==> config.mk <==
export PLATFORM = ihp-sg13g2
export DESIGN_NAME = voice_allocator
export DESIGN_NICKNAME = d
export VERILOG_FILES = /design/src/rtl/note_pkg.sv /design/src/rtl/rr_idle_picker.sv /design/src/rtl/voice_allocator.sv
export SDC_FILE = /design/constraint.sdc
export NUM_CORES = 1
export LEC_CHECK = 0
export ABC_AREA = 1
export BUFFER_PORTS_ARGS = -buffer_cell sg13g2_buf_2
export CAP_MARGIN = 5
export CORE_MARGIN = 20
export CORE_UTILIZATION = 30
export CTS_CLUSTER_SIZE = 5
export DETAILED_ROUTE_END_ITERATION = 16
export PLACE_DENSITY = 0.61
export SYNTH_ARGS = -nofsm -noshare
export SYNTH_HDL_FRONTEND = slang
export SYNTH_HIERARCHICAL = 1
export SYNTH_SLANG_ARGS = --single-unit
==> constraint.sdc <==
create_clock -name clk -period 1.6 [get_ports clk]
set_clock_uncertainty 0.15 [all_clocks]
set_input_delay 0.48 -clock clk [delete_from_list [all_inputs] [get_ports clk]]
set_output_delay 0.48 -clock clk [all_outputs]
set_load 0.1 [all_outputs]
==> src/rtl/note_pkg.sv <==
// Shared widths, FSM encodings and the latched note-event record used by
// the voice allocator and the note_player bank it drives.
package note_pkg;
    localparam int NOTE_W   = 6;
    localparam int DUR_W    = 6;
    localparam int STEREO_W = 2;

    localparam logic [1:0] ST_IDLE  = 2'd0;
    localparam logic [1:0] ST_LOAD  = 2'd1;
    localparam logic [1:0] ST_GUARD = 2'd2;

    typedef struct packed {
        logic [NOTE_W-1:0]   note;
        logic [DUR_W-1:0]    duration;
        logic [STEREO_W-1:0] stereo;
    } note_evt_t;
endpackage

==> src/rtl/rr_idle_picker.sv <==
// Combinational round-robin search: first idle voice at or above rr_ptr,
// wrapping around the voice bank.
module rr_idle_picker #(
    parameter int NUM_VOICES = 4
) (
    input  logic [NUM_VOICES-1:0]         idle_mask,
    input  logic [$clog2(NUM_VOICES)-1:0] rr_ptr,
    output logic [$clog2(NUM_VOICES)-1:0] sel,
    output logic                          found
);
    localparam int PTR_W = $clog2(NUM_VOICES);
    localparam logic [PTR_W:0] NV = (PTR_W+1)'(NUM_VOICES);

    logic [PTR_W:0]   sum;
    logic [PTR_W-1:0] idx;

    always_comb begin
        sel   = '0;
        found = 1'b0;
        sum   = '0;
        idx   = '0;
        for (int k = 0; k < NUM_VOICES; k++) begin
            sum = {1'b0, rr_ptr} + (PTR_W+1)'(k);
            if (sum >= NV)
                sum = sum - NV;
            idx = sum[PTR_W-1:0];
            if (!found && idle_mask[idx]) begin
                found = 1'b1;
                sel   = idx;
            end
        end
    end
endmodule

==> src/rtl/voice_allocator.sv <==
// Polyphony scheduler: accepts note events and dispatches each to one idle
// note_player, tracking per-voice busy state and counting rests.
module voice_allocator
    import note_pkg::*;
#(
    parameter int NUM_VOICES = 4,
    parameter bit STEAL      = 1'b0
) (
    input  logic                  clk,
    input  logic                  reset,
    input  logic                  play_enable,
    input  logic                  note_valid,
    input  logic [NOTE_W-1:0]     note_in,
    input  logic [DUR_W-1:0]      duration_in,
    input  logic [STEREO_W-1:0]   stereo_in,
    output logic                  note_ready,
    output logic [NUM_VOICES-1:0] voice_load,
    output logic [NOTE_W-1:0]     voice_note,
    output logic [DUR_W-1:0]      voice_duration,
    output logic [STEREO_W-1:0]   voice_stereo,
    input  logic [NUM_VOICES-1:0] voice_done,
    output logic [NUM_VOICES-1:0] voice_busy,
    output logic                  all_idle,
    output logic [7:0]            rest_count
);
    localparam int PTR_W = $clog2(NUM_VOICES);
    localparam logic [PTR_W-1:0] LAST = PTR_W'(NUM_VOICES - 1);

    logic [1:0]            state, state_nxt;
    logic [PTR_W-1:0]      rr_ptr, pick_sel, sel;
    logic                  pick_found;
    logic                  accept, rest, dispatch, ready_nxt;
    logic [NUM_VOICES-1:0] idle_mask, sel_onehot, load_set, busy_nxt;
    note_evt_t             evt_q;

    assign idle_mask = ~voice_busy;

    rr_idle_picker #(.NUM_VOICES(NUM_VOICES)) u_picker (
        .idle_mask (idle_mask),
        .rr_ptr    (rr_ptr),
        .sel       (pick_sel),
        .found     (pick_found)
    );

    // With nothing idle the only way to get here is STEAL, which takes rr_ptr.
    assign sel        = pick_found ? pick_sel : rr_ptr;
    assign sel_onehot = NUM_VOICES'(1) << sel;

    assign accept   = note_valid & note_ready & (state == ST_IDLE);
    assign rest     = accept & (duration_in == '0);
    assign dispatch = accept & ~rest;

    always_comb begin
        state_nxt = ST_IDLE;
        case (state)
            ST_IDLE:  state_nxt = dispatch ? ST_LOAD : ST_IDLE;
            ST_LOAD:  state_nxt = ST_GUARD;
            ST_GUARD: state_nxt = ST_IDLE;
            default:  state_nxt = ST_IDLE;
        endcase
    end

    // A load in either the accept or the LOAD cycle overrides a same-cycle done.
    assign load_set  = (dispatch ? sel_onehot : '0) | ((state == ST_LOAD) ? voice_load : '0);
    assign busy_nxt  = (voice_busy & ~voice_done) | load_set;
    assign ready_nxt = (state_nxt == ST_IDLE) & play_enable & (~(&busy_nxt) | STEAL);

    always_ff @(posedge clk) begin
        if (!reset) begin
            state      <= ST_IDLE;
            rr_ptr     <= '0;
            voice_busy <= '0;
            voice_load <= '0;
            note_ready <= 1'b0;
            all_idle   <= 1'b1;
            rest_count <= '0;
            evt_q      <= '0;
        end else begin
            state      <= state_nxt;
            voice_busy <= busy_nxt;
            voice_load <= dispatch ? sel_onehot : '0;
            note_ready <= ready_nxt;
            all_idle   <= (busy_nxt == '0) & (state_nxt == ST_IDLE);
            if (rest)
                rest_count <= rest_count + 8'd1;
            if (dispatch) begin
                evt_q  <= '{note: note_in, duration: duration_in, stereo: stereo_in};
                rr_ptr <= (sel == LAST) ? '0 : sel + PTR_W'(1);
            end
        end
    end

    assign voice_note     = evt_q.note;
    assign voice_duration = evt_q.duration;
    assign voice_stereo   = evt_q.stereo;
endmodule

Word level (Yosys, flattened, before mapping):

Index checks and enable logic that the tools add are counted.

* bits of input ports: 22
* flip-flop bits (word level): 36

* muxes and demuxes: 26
* reductions and logical operators: 11
* shift-type cells: 1
* bitwise logic cells: 14
* order comparisons: 8
* add/subtract/negate cells: 9
* equality and inequality tests: 2

Operator list (number)
* $mux W2: 10
* $lt A2 B3 Y1 const B: 4
* $ge A3 B3 Y1 const B: 3
* $mux W1: 9
* $add A8 B1 Y8 const B: 1
* $bmux W1 S2: 4
* $mux W4: 2
* $not A4 Y4: 2
* $or A4 B4 Y4: 2
* $sub A2 B1 Y2 const B: 4
* $and A1 B1 Y1: 7
* $add A2 B2 Y3 const B: 2
* $logic_not A6 Y1: 1
* $and A4 B4 Y4: 1
* $logic_not A2 Y1: 2
* $logic_not A4 Y1: 1
* $pmux W2 S2: 1
* $reduce_and A4 Y1: 1
* $shl A1 B2 Y4 const A: 1
* $add A2 B1 Y3 const B: 1
* $ge A2 B3 Y1 const B: 1
* $logic_and A1 B1 Y1: 3
* $logic_not A1 Y1: 3
* $add A2 B1 Y2 const B: 1
* other kinds (3): 4

Logic depth before layout (Yosys ltp):

Gate-level depths: netlist of run 1.

* depth after elaboration: 22
* depth in mapped cells: 18

Hierarchy:

The synthesis of run 1 kept the hierarchy.

Modules (own cells, without submodules)
* voice_allocator: cells an instance 200, seq. area each 1763.6 µm², instances 1, area an instance 3138.8 µm²
* rr_idle_picker: cells an instance 51, seq. area each 0.0 µm², instances 1, area an instance 495.3 µm²

Least setup slack after synthesis of run 1:

Ideal clock, no wire load.

* path kind: register to register
* start: reg voice_busy[2]
* end: reg note_ready
* path slack: -208 ps
* required time: 1332 ps
* data arrival time: 1540 ps
* period minus slack after synthesis: 1808 ps
* stages on the path, launching flop included: 15
* path through: dfrbpq_1 inv_1 inv_1 nand2_1 nand2_1 nand2_1 nand2b_1 nand2_1 inv_1 nor2_1 nand2_1 o21ai_1 nand2_1 nor2_1 nor2_1

* cells in the longest elaborated chain, start to end: 21
* elaborated cells on any way between the ends: 32
* those cells by class: shift (1); mux (18); bitwise (6); reduce/logical (7)

Ends and longest elaborated chain
* start: declaration: line voice_allocator.sv:22 `output logic [NUM_VOICES-1:0] voice_busy,`
* start signal: assignment: line voice_allocator.sv:80 `voice_busy <= busy_nxt;`
* $not A4 Y4 *: line voice_allocator.sv:36 `assign idle_mask = ~voice_busy;`
* via idle_mask[2]: line voice_allocator.sv:33 `logic [NUM_VOICES-1:0] idle_mask, sel_onehot, load_set, busy_nxt;`
* $bmux W1 S2: line rr_idle_picker.sv:27 `if (!found && idle_mask[idx]) begin`
* $mux W1 (not written as such): line rr_idle_picker.sv:27
* $mux W1: line rr_idle_picker.sv:27
* $logic_not A1 Y1: line rr_idle_picker.sv:27
* $logic_and A1 B1 Y1: line rr_idle_picker.sv:27
* $mux W1: line rr_idle_picker.sv:27
* (+6 left out)
* via pick_found: line voice_allocator.sv:31 `logic pick_found;`
* $mux W2 *: line voice_allocator.sv:46 `assign sel = pick_found ? pick_sel : rr_ptr;`
* $shl A1 B2 Y4 *: line voice_allocator.sv:47 `assign sel_onehot = NUM_VOICES'(1) << sel;`
* $mux W4 *
* $or A4 B4 Y4 *: line voice_allocator.sv:64 `assign load_set = (dispatch ? sel_onehot : '0) | ((state == ST_LOAD) ? voice_load : '0);`
* $or A4 B4 Y4 *: line voice_allocator.sv:65 `assign busy_nxt = (voice_busy & ~voice_done) | load_set;`
* $reduce_and A4 Y1 *: line voice_allocator.sv:66 `assign ready_nxt = (state_nxt == ST_IDLE) & play_enable & (~(&busy_nxt) | STEAL);`
* $not A1 Y1 *: line voice_allocator.sv:66
* $and A1 B1 Y1 *: line voice_allocator.sv:66
* end signal: assignment: line voice_allocator.sv:82 `note_ready <= ready_nxt;`
* end: declaration: line voice_allocator.sv:16 `output logic note_ready,`

The timed path passes the listed nets; every way through them passes the cells marked *. The select of a mux whose other input is x is not followed.
A chain may end at the register's enable or synchronous reset.

Worst setup path after layout of run 1:

* start: reg rr_ptr[0]
* end: reg rr_ptr[1]

* cells in the longest elaborated chain, start to end: 17
* elaborated cells on any way between the ends: 41
* those cells by class: add/sub (8); order compare (4); eq/ne (1); mux (22); reduce/logical (6)

Ends and longest elaborated chain
* start: declaration: line voice_allocator.sv:30 `logic [PTR_W-1:0] rr_ptr, pick_sel, sel;`
* start signal: assignment: line voice_allocator.sv:88 `rr_ptr <= (sel == LAST) ? '0 : sel + PTR_W'(1);`
* branches (longest 13 deep; another with $add A2 B1 Y3)
* $mux W2 *: line rr_idle_picker.sv:27
* via pick_sel[0]: line voice_allocator.sv:30
* $mux W2 *: line voice_allocator.sv:46
* $add A2 B1 Y2 / $eq A2 B2 Y1 (equally long branches): line voice_allocator.sv:88
* $mux W2 *: line voice_allocator.sv:88

Mark *: on every way through the listed nets, which the timed path passes. The select of a mux whose other input is x is not followed.

==> summary.md, run 1 <==
| Metric | Value |
|---|---|
| Initial Utilization | a little under a third |
| FP Rows | 28 |
| Metal2 Wirelength | 4470 um |
| Part of the power in the clock network | 22.0% |
| # IOs | between 50 and 60 |
| Net Switching | 460 uW |
| Antenna Cells | 0 |
| Register bit total from synthesis | 36 |
| Setup CP Type | reg2reg |
| Clock Tree Buf Depth | 2 |
| Worst slew margin | between 90 and 100% |
| Period minus WS final | around 1.6 ns |
| Via-per-instance ratio | around 4.7 |
| Multi-input logic area | approximately 0.0015 mm2 |
| Reg area | 0.00177 mm2 |
| Cell Area, Placed | between 0.004 and 0.005 mm2 |
| Largest net degree at the start of global routing | 9 |
| Min-delay worst type | reg2reg |
| IO Port Bufs | 53 |
| FF-to-FF setup slack | -0.03 ns |
| Tcrit/Tclk final | 102% |
| CTS Buf Count | 9 |
| Antenna-violating nets left | 0 |
| DRC marker count from the first detailed-route iteration | 80 |
| Reg2Reg Launch Point | rr_ptr[0] |
| Max-fanout violation count | 0 |
| Commonest non-fill, non-tap cell in the layout | buf_2 |
| Setup crit end | rr_ptr[1] |
| Total Wirelength | 7390 um |
| WL Metal4 | approximately 43 um |
| Worst-path clk slew | 0.04 ns |
| Drt wl/cell | 19.0 um |
| PwrDens | 429 mW/mm2 |
| Max layer used | Metal4 |
| Final #Nets | ~410 |
| Mapped Area | roughly 0.0036 mm2 |
| Outcome | finished with violations |
| Die height | roughly 150 um |
| DR WL Metal3 | 2880 um |
| Worst-Margin Slew | 0.241 ns |
| Worst Path Required | between 1.5 and 2 ns |
| Synth Instances | approximately 250 |
| Most frequent cells in the layout | buf_2 (60), inv_1 (37), tiehi (36) |
| Post-place setup slack | -0.0551 ns |
| Root Buffer | buf_4 |
| Final Max Tran Viols | 0 |
| Setup crit end kind | flop |
| RePlAce Congestion | between 0.5 and 0.6 |
| Share of post-route cells with drive strength above 1 | between 30% and 40% |
| Post-synthesis sequential area ratio | 48.5% |
| Ys flop type | dfrbpq_1 |
| Critical Path AT | between 1.5 and 2 ns |
| # DRC | 0 |
| Crit path from | rr_ptr[0] |
| Max-capacitance violation count | 0 |
| R2r worst-path depth | 19 |
| Well Taps | 0 |
| Post-synthesis average cell area | around 14 um2 |
| Htree depth | 3 |
| Final Hold Vio Count | 0 |
| Worst-path fanout max | 7 |
| CTS tree | built |
| Final WS setup | -0.0338 ns |
| RSZ-0062 raised after global routing | true |
| Fillers | between 700 and 800 |
| Int Pwr | around 1.6 mW |
| Initial antenna violation count | 0 |
| Clock sinks | 36 |
| First-pass GRT wire length | between 10000 and 15000 um |
| Core ar. | about 0.012 mm2 |
| Combinational Power Share | between 15 and 20% |
| Worst r2r dst | rr_ptr[1] |
| Worst VDD drop | about 0.0050 V |
| Seq pwr share | between 60 and 70% |
| Design Area, Final | just under 0.005 mm2 |
| Final setup viols | 3 |
| DP HPWL | slightly below 6000 um |
| Net Sw Frac | about 22% |
| Hold_buf cts | 0 |
| Vias in the first global route | about 1.9k |
| Failing checks | setup timing |
| Fmax | 0.612 GHz |
| Global Route Usage Sum | under 10% |
| Area growth from synthesis to final layout | 32.7% |
| Total number of vias | ~1.8k |
| Worst skew pair latency | around 0.22 ns |
| Die W | ~150 um |
| Distinct cells, synth | 25 |
| Worst hold slack | approximately 0.14 ns |
| YS warnings | 4 |
| Pwr Total | roughly 2.1 mW |
| DRT Pass-1 Iters | 4 |
| LEAKAGE | approximately 440 nW |
| Die ar. | ~0.023 mm2 |
| GR Overflow Total | 0 |
| CP startpoint kind | flop |
## cell usage after synthesis, types with 2 or more instances
library cell,instances,share of area (%)
a21oi_1,21,5.2
a22oi_1,5,1.5
buf_2,2,0.50
buf_8,4,2.6
dfrbpq_1,36,49
inv_1,39,5.8
inv_8,2,1.0
nand2_1,43,8.6
nand2_2,14,4.2
nand2b_1,2,0.50
nand3_1,9,2.2
nand4_1,2,0.60
nor2_1,30,6.0
nor2_2,5,1.5
nor2b_1,3,0.75
nor3_1,8,2.0
nor3_2,3,1.3
o21ai_1,16,4.0
## layout make-up
type | count | share of cell area (%)
multi-input combinational | 165 | 31.4
clock buffer | 12 | 3.16
tie | 36 | 5.42
timing repair buffer | 94 | 17.4
clock inverter | 4 | 0.452
sequential | 36 | 36.8
inverter | 41 | 5.38
## logic make-up after synthesis
family	share of synthesized area, %
compound gates	11.1
other cells	0.200
xor+xnor	0.799
flops	48.5
buf+inv	11.4
simple gates	28.0
## worst min-delay path by stage
| stage | end | depth (start not counted) | start | slack [ns] |
|---|---|---|---|---|
| floorplan | rr_ptr[0] | 2 | rr_ptr[0] | 0.19 |
| global placement | voice_note[0] | 2 | voice_note[0] | 0.12 |
| detailed placement | voice_note[2] | 2 | voice_note[2] | 0.13 |
| CTS | voice_note[2] | 2 | voice_note[2] | 0.14 |
| global route | voice_note[2] | 2 | voice_note[2] | 0.16 |
| finish | voice_note[2] | 2 | voice_note[2] | 0.14 |
## metal layers
metal   track usage, %  vias to the layer above
Metal5               0                        -
Metal4               0                        0
Metal3            6.66                        8
Metal2            11.9                      745
Metal1               -                     1053
## critical path: stages, from the launching register on
cell and delay, ns:
dfrbpq_2 0.21, buf_8 0.09, inv_8 0.03, buf_1 0.06
nand2_1 0.04, nand2_1 0.09, nand2_2 0.06, nand2_2 0.05
nand2_1 0.05, nand2_2 0.05, a21oi_2 0.08, nand2_2 0.07
inv_2 0.03, nor2_2 0.04, nor2_2 0.07, nand3_1 0.10
buf_2 0.11, inv_2 0.03, a21oi_2 0.03, a21oi_2 0.07
## flip-flops by register name, summed over array words and instances (netlist names)
signal / cells
all_idle: 1
note_ready: 1
rest_count: 8
rr_ptr: 2
state: 2
voice_busy: 4
voice_duration: 6
voice_load: 4
voice_note: 6
voice_stereo: 2
## power groups by stage
stage	clock [mW]	sequential [mW]	combinational [mW]
floorplan	0	1.37	0.146
global placement	0	1.28	0.317
detailed placement	0	1.28	0.319
CTS	0.469	1.26	0.330
global route	0.510	1.26	0.378
finish	0.455	1.26	0.349
## stage by stage
step	setup TNS, ns	instances	utilization, %
2_1_floorplan	0	286	-
3_3_place_gp	-0.0574	363	38.8
3_5_place_dp	-0.109	363	38.8
4_1_cts	-0.000833	379	40.6
5_1_grt	-0.832	388	41.6
6_report	-0.0780	388	41.6
## timing repair
action | 4_1_cts | 5_1_grt
endpoints found under the setup margin | 5 | 10
gates resized for setup | 7 | 16
pin swaps | 11 | 11
setup buffers | 1 | 9
Note: power is estimated with default switching activity, not from simulation.
==> run 2, diff against run 1 <==
- CORE_MARGIN: 20 -> not set
- CORE_UTILIZATION: 30 -> 49
- PLACE_DENSITY: 0.61 -> 0.87
==> summary.md, run 2 (same netlist as run 1, synthesis figures left out) <==
| Metric | Value |
|---|---|
| Outcome | finished with violations |
| Failing checks | setup timing |
| # DRC | 0 (unchanged) |
| Most frequent cells in the layout | buf_2 (56), inv_1 (37), nand2_1 (36), tiehi (36), dfrbpq_1 (31) |
| CP startpoint kind | flop |
| GR Overflow Total | 0 (unchanged) |
| Pwr Total | 2.06 mW (-0.32%) |
| Worst Path Required | 1.57 ns (+0.02 ns) |
| FF-to-FF setup slack | -0.01 ns (+0.02 ns) |
| Hold Path Cell Cnt | 2 (unchanged) |
| # IOs | 54 (unchanged) |
| Final WS setup | -0.0148 ns (+0.0190 ns) |
| Final Hold Vio Count | 0 (unchanged) |
| Tcrit/Tclk final | 101% (-1.2 points) |
| Global Route Usage Sum | 7.03% (+2.6 points) |
| HP Start | voice_stereo[0] |
| Worst VDD drop | 0.00323 V (-35%) |
| Most common cell type on the critical path | nand2_2 |
| RePlAce Congestion | 0.473 (-7.1%) |
| Antenna Cells | 0 (unchanged) |
| Root Buffer | buf_4 |
| Commonest non-fill, non-tap cell in the layout | buf_2 |
| Vias in the first global route | 1847 (-0.75%) |
| Final Util | 67.1% (+26 points) |
| Area growth from synthesis to final layout | 31.3% |
| DRT Pass-1 Iters | 4 (unchanged) |
| IO Port Bufs | 53 (unchanged) |
| Worst-path cell chain | xnor2_1 > nand2_2 > nand2_2 > nor2_2 > nand2_1 > nand3_1 > nand2_1 > nand2_2 > buf_1 > nor2_2 > nand2_2 > nand2_2 > nand2_1 > nor2_1 > nor2_1 |
| CTS tree | built |
| Total number of vias | 1838 (+1.8%) |
| Htree depth | 3 (unchanged) |
| Largest net degree at the start of global routing | 9 (unchanged) |
| Core ar. | 0.00711 mm2 (-39%) |
| Die height | 121 um (-19%) |
| Worst r2r dst | note_ready |
| Well Taps | 0 (unchanged) |
| Worst-path fanout max | 5 (-2) |
| Fmax | 0.619 GHz (+1.2%) |
| Clock sinks | 36 (unchanged) |
| Max reg flops | 8 (unchanged) |
| Clock Tree Buf Depth | 2 (unchanged) |
| Initial antenna violation count | 0 (unchanged) |
| Die W | 121 um (-19%) |
| Max-capacitance violation count | 0 (unchanged) |
| PwrDens | 432 mW/mm2 (+0.74%) |
| Slowest cell delay on critical path | 0.22 ns (about the same) |
| Max-fanout violation count | 0 (unchanged) |
| Period minus WS final | 1.61 ns (-0.0190 ns) |
| Slowest CP cell | dfrbpq_1 |
| FP Rows | 22 (-21%) |
| Initial Utilization | 51.1% (+20 points) |
| DP HPWL | 5910 um (about the same) |
| Die ar. | 0.0147 mm2 (-35%) |
| Final setup viols | 3 (unchanged) |
| LEAKAGE | 165 nW (-62%) |
| Hold Path Sink | voice_stereo[0] |
| Min-delay worst type | reg2reg |
| Setup CP Type | reg2reg |
| Worst-path clk slew | 0.04 ns (about the same) |
| First-pass GRT wire length | 11200 um (-0.51%) |
| CTS Buf Count | 9 (unchanged) |
| R2r worst-path depth | 15 (-4) |
| Total Wirelength | 7330 um (-0.76%) |
| Critical Path AT | 1.58 ns (about the same) |
| RSZ-0062 raised after global routing | true |
| Reg2Reg Launch Point | rr_ptr[1] |
| Final Max Tran Viols | 0 (unchanged) |
| Antenna-violating nets left | 0 (unchanged) |
| Worst slew margin | 88.8% (-1.6 points) |
| Worst-Margin Slew | 0.280 ns (+0.0389 ns) |
| Via-per-instance ratio | 4.82 (+3.6%) |
| Setup crit end kind | flop |
| Largest reg by FF count | rest_count |
| Drt wl/cell | 19.2 um (+1.1%) |
| DRC marker count from the first detailed-route iteration | 73 (-8.8%) |
| Post-place setup slack | -0.0596 ns (-0.00451 ns) |
| Share of post-route cells with drive strength above 1 | 31.8% (-0.20 points) |
| Worst skew pair latency | 0.22 ns (about the same) |
| Final #Nets | 398 (-1.7%) |
## run 2: changes by cell type in the layout (fill, tap and decap cells not counted), sizes merged
cell  previous run  this run
buf            106        99
## run 2: stage by stage
stage	instance area [um2]	cells	hold slack, ns	TNS [ns]
finish	4770	381	0.138	-0.0257
global route	4770	381	0.153	-0.521
global placement	4460	359	0.125	-0.0129
detailed placement	4460	359	0.130	-0.283
CTS	4680	377	0.142	0
floorplan	3910	286	0.190	0
## run 2: cell type report
cell class	count	area [um2]
clock inverters	4	21.8
clock buffers	12	152
fillers	400	2340
tie cells	36	261
multi-input cells	165	1510
inverters	41	259
repair buffers	87	789
flip-flops and latches	36	1770
## run 2: how the worst max path moves through the flow
stage                         startpoint            end  slack (ns)
after global placement    duration_in[1]  voice_note[1]      -0.008
after global routing           rr_ptr[0]     note_ready       -0.13
after floorplan            voice_busy[1]     note_ready        0.01
final                          rr_ptr[1]     note_ready       -0.01
after CTS                      rr_ptr[0]     note_ready       0.008
after detailed placement  duration_in[2]  voice_note[2]       -0.06
## run 2: per-layer routing
| metal | up-vias | wire, um | global-route usage [%] |
|---|---|---|---|
| Metal2 | 769 | 4750 | 21.1 |
| Metal4 | 0 | 152 | 0 |
| Metal3 | 31 | 2430 | 8.54 |
| Metal5 | - | 0 | 0 |
| Metal1 | 1038 | - | - |
## run 2: what timing repair did
| action | CTS | global route |
|---|---|---|
| pin swaps | 2 | 8 |
| endpoints found under the hold margin | 0 | 0 |
| resized for setup | 4 | 17 |
| endpoints found under the setup margin | 4 | 6 |
| hold buffers | 0 | 0 |
| setup buffers | 2 | 4 |
## run 2: worst max-delay path: cells and delay by family (launching register included)
family        cells  cell delay (ns)
simple gates     13             0.80
flops             1             0.22
xor+xnor          1             0.20
buf+inv           1             0.10
## run 2: where the power goes
| part | switching (mW) | internal, mW |
|---|---|---|
| registers | 0.0114 | 1.25 |
| clock network | 0.215 | 0.234 |
| logic | 0.234 | 0.113 |
==> run 3, diff against run 2 <==
- CORE_UTILIZATION: 49 -> 50
- CTS_BUF_LIST: not set -> sg13g2_buf_2
- PLACE_DENSITY: 0.87 -> 0.88
==> summary.md, run 3 (same netlist as run 1, synthesis figures left out) <==
| Metric | Value |
|---|---|
| Outcome | finished with violations |
| Failing checks | setup timing |
| Antenna Cells | 0 (unchanged) |
| Post-place setup slack | -0.0430 ns (+0.0166 ns) |
| Via-per-instance ratio | 4.84 (+0.37%) |
| Tcrit/Tclk final | 105% (+3.8 points) |
| Hold_buf cts | 0 (unchanged) |
| Die ar. | 0.0145 mm2 (-1.4%) |
| Global Route Usage Sum | 6.84% (-0.19 points) |
| PwrDens | 414 mW/mm2 (-4.1%) |
| LEAKAGE | 166 nW (+0.57%) |
| Root Buffer | buf_2 |
| Worst-path fanout max | 7 (+2) |
| Total Wirelength | 7000 um (-4.5%) |
| CTS tree | built |
| # IOs | 54 (unchanged) |
| Die height | 120 um (-0.71%) |
| Initial Utilization | 51.4% (+0.29 points) |
| Setup crit end kind | flop |
| Worst VDD drop | 0.00350 V (+8.6%) |
| Largest reg by FF count | rest_count |
| # DRC | 0 (unchanged) |
| Drt wl/cell | 18.1 um (-5.8%) |
| Max-fanout violation count | 0 (unchanged) |
| Design Area, Final | 0.00474 mm2 (-0.61%) |
| Well Taps | 0 (unchanged) |
| Setup CP Type | reg2reg |
| Largest net degree at the start of global routing | 9 (unchanged) |
| GR Overflow Total | 0 (unchanged) |
| Cell Area, Placed | 0.00447 mm2 (+0.20%) |
| Final Max Tran Viols | 0 (unchanged) |
| CTS Buf Count | 9 (unchanged) |
| DRT Pass-1 Iters | 4 (unchanged) |
| Total number of vias | 1869 (+1.7%) |
| Final Hold Vio Count | 0 (unchanged) |
| Worst Path Required | 1.56 ns (about the same) |
| Critical Path AT | 1.64 ns (+0.06 ns) |
| Clock sinks | 36 (unchanged) |
| Worst-Margin Slew | 0.255 ns (-0.0252 ns) |
| Max reg flops | 8 (unchanged) |
| Htree depth | 3 (unchanged) |
| Initial antenna violation count | 0 (unchanged) |
| Fillers | 380 (-5.0%) |
| Worst skew pair latency | 0.24 ns (+0.02 ns) |
| Final Util | 67.1% (about the same) |
| Final setup viols | 7 (+4) |
| Most frequent cells in the layout | buf_2 (70), nand2_1 (39), inv_1 (37) |
| Area growth from synthesis to final layout | 30.5% |
| Final #Nets | 403 (+1.3%) |
| Share of post-route cells with drive strength above 1 | 30.8% (-0.93 points) |
| Commonest non-fill, non-tap cell in the layout | buf_2 |
| Antenna-violating nets left | 0 (unchanged) |
| Fmax | 0.597 GHz (-3.6%) |
| FP Rows | 22 (unchanged) |
| DRC marker count from the first detailed-route iteration | 119 (+63%) |
| First-pass GRT wire length | 11100 um (-0.96%) |
| Clock Tree Buf Depth | 2 (unchanged) |
| IO Port Bufs | 53 (unchanged) |
| Worst slew margin | 89.8% (+1.0 points) |
| CP startpoint kind | flop |
| Die W | 120 um (-0.71%) |
| RSZ-0062 raised after global routing | true |
| Core ar. | 0.00707 mm2 (-0.56%) |
| Worst-path clk slew | 0.07 ns (+0.03 ns) |
| Vias in the first global route | 1932 (+4.6%) |
| Min-delay worst type | reg2reg |
| DP HPWL | 5660 um (-4.2%) |
| Max-capacitance violation count | 0 (unchanged) |
| Final WS setup | -0.0759 ns (-0.0612 ns) |
| RePlAce Congestion | 0.490 (+3.7%) |
| Period minus WS final | 1.68 ns (+0.0612 ns) |
[run 3: cell types whose count changed in the layout (fill, tap and decap cells not counted), moves of 3 or more]
cell	before	now
nor2_2	10	7
nand2_1	36	39
nor2_1	25	28
buf_4	10	1
nand2_2	21	18
buf_2	56	70
[run 3: per-layer routing]
layer	global-route usage, %	vias to the layer above	part of all wire, %	routed length [um]
Metal5	0	-	0	0
Metal4	0.165	0	2.8	198
Metal3	9.58	34	37	2620
Metal2	18.8	793	60	4180
Metal1	-	1042	-	-
[run 3: cell type report]
type	count	area [um2]	share of cell area, %
clock inverter	4	21.8	0.459
timing repair buffer	92	829	17.5
inverter	41	259	5.47
multi-input combinational	165	1490	31.4
tie	36	261	5.51
clock buffer	12	109	2.30
sequential	36	1770	37.4
[run 3: stage by stage]
step	setup TNS [ns]	hold slack [ns]	cells	power (mW)
finish	-0.244	0.140	386	1.96
global route	-1.17	0.160	386	2.04
CTS	-0.0112	0.143	381	1.94
detailed placement	-0.0845	0.127	363	1.59
global placement	0	0.124	363	1.58
floorplan	0	0.190	286	1.51
[run 3: repair_timing]
item	in CTS	in global routing
gates resized for setup	7	11
gates cloned	0	0
setup buffers	2	5
setup endpoints to repair	5	8
pin swaps	4	13
[run 3: worst paths after layout]
| kind | endpoint | depth (start not counted) | start | slack [ns] |
|---|---|---|---|---|
| min reg2reg | voice_note[1] | 2 | voice_note[1] | 0.14 |
| max reg2reg | rr_ptr[1] | 18 | rr_ptr[0] | -0.08 |
| min | voice_note[1] | 2 | voice_note[1] | 0.14 |
| max | rr_ptr[1] | 18 | rr_ptr[0] | -0.08 |
[run 3: power by group]
group          switching, mW  internal [mW]  total [mW]
sequential            0.0107           1.25        1.26
combinational          0.229          0.115       0.345
clock                  0.208          0.154       0.362
[run 3: worst max-delay path, stage by stage (launching register included)]
cell	delay (ns)
dfrbpq_2	0.24
buf_8	0.09
inv_8	0.03
nand2_2	0.03
nand2_2	0.08
nor2_2	0.14
nand2_2	0.08
nand2_2	0.04
nand2_2	0.05
a21oi_2	0.07
nand2_2	0.06
inv_2	0.03
nor2_2	0.05
nor2_2	0.07
nand3_1	0.10
buf_2	0.11
inv_2	0.03
a21oi_2	0.03
a21oi_2	0.08
